### config.mk
export PLATFORM = asap7
export DESIGN_NAME = mem_stage_dcache
export DESIGN_NICKNAME = d
export VERILOG_FILES = /design/src/rtl/mem_stage_dcache.sv
export SDC_FILE = /design/constraint.sdc
export NUM_CORES = 2
export LEC_CHECK = 0
export ABC_AREA = 1
export BUFFER_PORTS_ARGS = -buffer_cell BUFx2_ASAP7_75t_R
export CORE_ASPECT_RATIO = 1.75
export CORE_MARGIN = 1.5
export CORE_UTILIZATION = 48
export CORNER = TC
export CTS_CLUSTER_DIAMETER = 25
export DETAILED_ROUTE_END_ITERATION = 8
export HOLD_SLACK_MARGIN = 10.0
export PLACE_DENSITY_LB_ADDON = 0.12
export SYNTH_ARGS = -nofsm -noshare
export SYNTH_HDL_FRONTEND = slang
export SYNTH_SLANG_ARGS = --single-unit
export TNS_END_PERCENT = 20
### constraint.sdc
# times in ps, capacitances in fF
create_clock -name CLK -period 507 [get_ports CLK]
set_input_delay 50.7 -clock CLK [delete_from_list [all_inputs] [get_ports CLK]]
set_output_delay 50.7 -clock CLK [all_outputs]
set_load 1 [all_outputs]
### src/rtl/mem_stage_dcache.sv
// mem_stage_dcache
//   Direct-mapped, write-through, no-write-allocate data cache for the MEM
//   stage. One 32-bit word per line. A load that hits completes in the same
//   cycle. A load miss refills from main memory. Every store is written
//   through to memory. While an access is in flight, hit is held low so the
//   pipeline stalls.
//
// Ports
//   CLK, RST_N          clock, asynchronous active-low reset
//   MemRead, MemWrite   access request (a store wins when both are high)
//   address, writeData  byte address (low two bits ignored), store data
//   hit, readData       advance qualifier and load data to MEM/WB
//   mem_*               req/ack main-memory port (ack is a one-cycle strobe)
//   rd_hits, rd_misses  saturating read performance counters
module mem_stage_dcache #(
    parameter int INDEX_BITS = 4,
    parameter int CNT_W      = 16
) (
    input  logic             CLK,
    input  logic             RST_N,
    input  logic             MemRead,
    input  logic             MemWrite,
    input  logic [31:0]      address,
    input  logic [31:0]      writeData,
    output logic             hit,
    output logic [31:0]      readData,
    output logic             mem_req,
    output logic             mem_we,
    output logic [31:0]      mem_addr,
    output logic [31:0]      mem_wdata,
    input  logic [31:0]      mem_rdata,
    input  logic             mem_ack,
    output logic [CNT_W-1:0] rd_hits,
    output logic [CNT_W-1:0] rd_misses
);
    localparam int LINES = 1 << INDEX_BITS;
    localparam int TAG_W = 30 - INDEX_BITS;

    typedef enum logic [1:0] {IDLE, REFILL, WRTHRU, DONE} state_e;

    state_e                        state_q, state_d;
    logic [LINES-1:0]              valid_q, valid_d;
    logic [LINES-1:0][TAG_W-1:0]   tag_q, tag_d;
    logic [LINES-1:0][31:0]        data_q, data_d;
    logic [29:0]                   addr_q, addr_d;   // word address of the latched access
    logic [31:0]                   wdata_q, wdata_d;
    logic [31:0]                   fill_q, fill_d;
    logic                          rd_op_q, rd_op_d; // latched access was a load
    logic [CNT_W-1:0]              hits_q, hits_d, misses_q, misses_d;

    logic [INDEX_BITS-1:0] idx, lat_idx;
    logic [TAG_W-1:0]      tg;
    logic                  lookup_hit, hit_c;
    logic [31:0]           rdata_c;
    logic                  unused_addr_bits;

    assign idx        = address[INDEX_BITS+1:2];
    assign tg         = address[31:INDEX_BITS+2];
    assign lat_idx    = addr_q[INDEX_BITS-1:0];
    assign lookup_hit = valid_q[idx] && (tag_q[idx] == tg);
    assign unused_addr_bits = ^address[1:0];

    always_comb begin
        state_d  = state_q;
        valid_d  = valid_q;
        tag_d    = tag_q;
        data_d   = data_q;
        addr_d   = addr_q;
        wdata_d  = wdata_q;
        fill_d   = fill_q;
        rd_op_d  = rd_op_q;
        hits_d   = hits_q;
        misses_d = misses_q;
        hit_c    = 1'b0;
        rdata_c  = '0;
        mem_req  = 1'b0;
        mem_we   = 1'b0;
        case (state_q)
            IDLE: begin
                if (MemWrite) begin
                    addr_d  = address[31:2];
                    wdata_d = writeData;
                    rd_op_d = 1'b0;
                    state_d = WRTHRU;
                    // Keep a resident copy coherent; misses do not allocate.
                    if (lookup_hit) data_d[idx] = writeData;
                end else if (MemRead) begin
                    if (lookup_hit) begin
                        hit_c   = 1'b1;
                        rdata_c = data_q[idx];
                        if (hits_q != '1) hits_d = hits_q + 1'b1;
                    end else begin
                        addr_d  = address[31:2];
                        rd_op_d = 1'b1;
                        state_d = REFILL;
                        if (misses_q != '1) misses_d = misses_q + 1'b1;
                    end
                end else begin
                    hit_c = 1'b1;
                end
            end
            REFILL: begin
                mem_req = 1'b1;
                if (mem_ack) begin
                    valid_d[lat_idx] = 1'b1;
                    tag_d[lat_idx]   = addr_q[29:INDEX_BITS];
                    data_d[lat_idx]  = mem_rdata;
                    fill_d           = mem_rdata;
                    state_d          = DONE;
                end
            end
            WRTHRU: begin
                mem_req = 1'b1;
                mem_we  = 1'b1;
                if (mem_ack) state_d = DONE;
            end
            DONE: begin
                // One-cycle completion pulse; the pipeline advances on its negedge.
                hit_c   = 1'b1;
                rdata_c = rd_op_q ? fill_q : 32'h0;
                state_d = IDLE;
            end
            default: state_d = IDLE;
        endcase
    end

    // hit must read 1 while reset is held, regardless of the request inputs.
    assign hit       = hit_c | ~RST_N;
    assign readData  = RST_N ? rdata_c : 32'h0;
    assign mem_addr  = mem_req ? {addr_q, 2'b00} : 32'h0;
    assign mem_wdata = mem_we ? wdata_q : 32'h0;
    assign rd_hits   = hits_q;
    assign rd_misses = misses_q;

    always_ff @(posedge CLK or negedge RST_N) begin
        if (!RST_N) begin
            state_q  <= IDLE;
            valid_q  <= '0;
            tag_q    <= '0;
            data_q   <= '0;
            addr_q   <= '0;
            wdata_q  <= '0;
            fill_q   <= '0;
            rd_op_q  <= 1'b0;
            hits_q   <= '0;
            misses_q <= '0;
        end else begin
            state_q  <= state_d;
            valid_q  <= valid_d;
            tag_q    <= tag_d;
            data_q   <= data_d;
            addr_q   <= addr_d;
            wdata_q  <= wdata_d;
            fill_q   <= fill_d;
            rd_op_q  <= rd_op_d;
            hits_q   <= hits_d;
            misses_q <= misses_d;
        end
    end
endmodule
==> reports/results.txt <==
Run status = finished with violations
Failing checks = setup timing
Slew Viols, Final = 0
Hold slack = 27.6 ps
Post-route cell area = 1230 µm²
Nets@finish = 9297
GPL Wtd Cong = 0.618
First-pass GRT wire length = 49500 µm
CP required = 456 ps
Num ports = 232
Cells after Synth = 7770
WL M3 = 19800 µm
Via density = 8.61
Slowest CP cell = DFFASRHQNx1
Cell taking the most area after synthesis = DFFASRHQNx1
Reg2Reg Capture Point = addr_q[8]
Die Y-Extent = 66.5 µm
Clock Path Buffers = 3
PortBufs = 227
Fin. Hold Viols = 0
DR DRC count = 0
Largest family of logic cells by synthesized area = simple AND/OR/NAND/NOR gates
FF+latch count, synth = 1073
Cell Rows = 234
Warnings from Yosys = 1
Hold WC Path Type = in -> reg
Setup violators final = 44
Asr flop ratio synth = 1.00
Adder-cell area share of the yosys netlist = 0
Die area = 2620 µm²
Via count = 84600
Commonest cells post-synth = 1073 x DFFASRHQNx1, 871 x INVx1, 781 x OAI21x1
Hold Crit Depth = 6
Pre-antenna DRT Iters = 5
Clk sink count = 1073
CTS clk-pin slew, worst paths = 20 ps
Post-synthesis compound-gate area fraction = 0.247
HP Start = address[19]
HPWL Detailed = 24200 µm
FF-to-FF setup slack = -14 ps
Filler Cells Inserted = 12200
Simple-gate share of the synthesized area = 0.270
Routed M4 length = 4070 µm
Effective utilization at floorplan = 0.483
CTS HTree Levels = 2
Pwr Density = 8680 nW/µm²
P_leak = 934 nW
Slowest stage delay, CP = 67 ps
Syn avg cell area = 0.143 µm²
Critical path startpoint = tag_q[401]
RR Startpoint = tag_q[277]
Most instantiated library cell after synthesis = DFFASRHQNx1
Root buf cell = BUFx16f
Wirelength per Cell = 3.62 µm
# diodes = 0
Drt first-iter violations = 2149
Register area share after synthesis = 0.367
Fmax = 1700 MHz
Total track usage = 0.158
Share of layout cells above drive strength 1 = 0.230
Hold endpoint = addr_q[17]
Global route overflow = 0
Max rail drop VDD = 0.00475 V
Vias in the first global route = 73000
FF-to-FF path depth = 19
Tmin final = 588 ps
Critical Path Fanout Max = 4
Placed cell area = 1180 µm²
Largest net degree at the start of global routing = 144
Startpoint types = flop
CTS Buf Count = 57
RSZ-0062 raised after global routing = yes
DRT antenna net count = 0
Period utilisation layout = 1.16
Worst setup margin = -81.4 ps
Setup CP Type = reg -> out
CP cell instances = NOR2x1, OAI21x1, AOI21x1, NOR2x1, NAND2x1, XNOR2x2, NAND2x1, NOR2x1, NAND2x1, NOR2x1, NAND2x1, NOR2x2, BUFx12f, BUFx6f, NAND2x2, AOI21x1, BUFx2
Cell variety after synth = 39
Core footprint = 2290 µm²
Die X = 39.3 µm
CTS tree = built
Synth-to-Final Area Change = 11.1%
Max Clock Skew = 17.3 ps
Rel. slew slack = 0.0462
Share of the synthesized area in the top cell type = 0.367
Critical Path AT = 538 ps
Synthesized area = 1110 µm²
Top FF cell, synth = DFFASRHQNx1
Routed WL = 35500 µm
Latest clock arrival within the worst-skew pair = 106 ps
Worst Tran Pin Value = 305 ps
Critical Path End Type = output port
Max Cap Viol = 0
Xor and xnor area share after synthesis = 0.00612
Dominant cells by area after synthesis = DFFASRHQNx1 37%, OAI21x1 8.2%, NAND3x1 7.3%, NAND2x1 5.6%, NOR2x1 5.4%
Routed length on M2 = 10300 µm
==> critical path: cells and delay by family, from the launching register on <==
kind	cells	cell delay [ps]
XOR/XNOR	1	42
AND/OR/NAND/NOR	10	191
flip-flops	1	67
AO/OA/AOI/OAI	3	39
buffers and inverters	3	80
==> cell families after synthesis <==
family,count (synthesis)
buffers and inverters,1669
xor gates and xnor gates,42
and+or+nand+nor,2585
DFF,1073
other,2
AOI/OAI and AO/OA,2399
==> cells in the final DEF, fill, tap and decap left out, types with 13 or more instances in the layout <==
master,count
BUFx6f,253
INVx2,25
BUFx10,26
AO32x1,512
NAND3x1,506
NAND2x1,692
AND3x1,90
OR4x1,44
OA21x2,297
OAI21x1,781
BUFx24,59
AND2x2,68
AOI21x1,197
NOR2x1,681
BUFx8,14
DFFASRHQNx1,1073
AO22x1,216
NOR3x1,14
AOI22x1,19
TIEHIx1,1073
NAND2x2,430
INVx1,851
NAND3x2,50
BUFx2,437
BUFx3,365
AO221x1,76
AO21x1,274
AO21x2,13
OAI22x1,13
XOR2x2,34
==> worst max path at each step <==
stage,end,slack [ps],depth (start not counted)
2_1_floorplan,readData[0],44,16
3_3_place_gp,readData[17],-55,20
3_5_place_dp,readData[23],-53,20
4_1_cts,readData[0],-93,17
5_1_grt,readData[21],-97,17
6_report,readData[21],-81,17
==> routing by layer <==
metal  up-vias  track usage  share of wire
M1       28000            -              -
M2       49000        0.322           0.29
M3        6754        0.373           0.56
M4         844       0.0283           0.11
M5          14       0.0365          0.038
M6           0            0        0.00051
M7           -            0              0
==> state kept, by name (all words and copies together) (netlist names) <==
signal	cells
addr_q	30
data_q	512
fill_q	32
rd_hits	16
rd_misses	16
rd_op_q	1
state_q	2
tag_q	416
valid_q	16
wdata_q	32
==> power by group <==
group | switching [W] | internal, W
Sequential | 0.000487 | 0.00289
Combinational | 0.00322 | 0.00184
Clock | 0.000978 | 0.00127
Total | 0.00469 | 0.00600
==> per-stage QoR <==
stage	power [W]	TNS [ps]	cells	util	setup WS, ps
after global routing	0.0109	-3244	9829	0.537	-96.8
after floorplan	0.00764	0	8843	-	44.3
after global placement	0.00830	-24888	9473	0.514	-54.5
final	0.0107	-2615	9829	0.537	-81.4
after CTS	0.0106	-2929	9811	0.536	-93.0
after detailed placement	0.00833	-24649	9473	0.514	-52.6
==> layout make-up <==
class | count | area (µm²) | share of cell area
Tie cell | 1075 | 47.0 | 0.0382
Inverter | 878 | 38.9 | 0.0316
Clock buffer | 81 | 28.2 | 0.0229
Multi-Input combinational cell | 5026 | 581 | 0.472
Tap cell | 586 | 17.1 | 0.0139
Clock inverter | 25 | 2.87 | 0.00233
Timing Repair Buffer | 1085 | 109 | 0.0885
Sequential cell | 1073 | 407 | 0.331
==> what timing repair did <==
| item | 4_1_cts | 5_1_grt |
|---|---|---|
| pin swaps | 13 | 25 |
| setup endpoints to repair | 33 | 44 |
| gates cloned | 0 | 1 |
| hold buffers | 222 | 0 |
| gates resized for setup | 35 | 13 |
| hold endpoints to repair | 336 | 0 |
| setup buffers | 12 | 15 |
No activity file was read; power rests on OpenSTA's default activity.
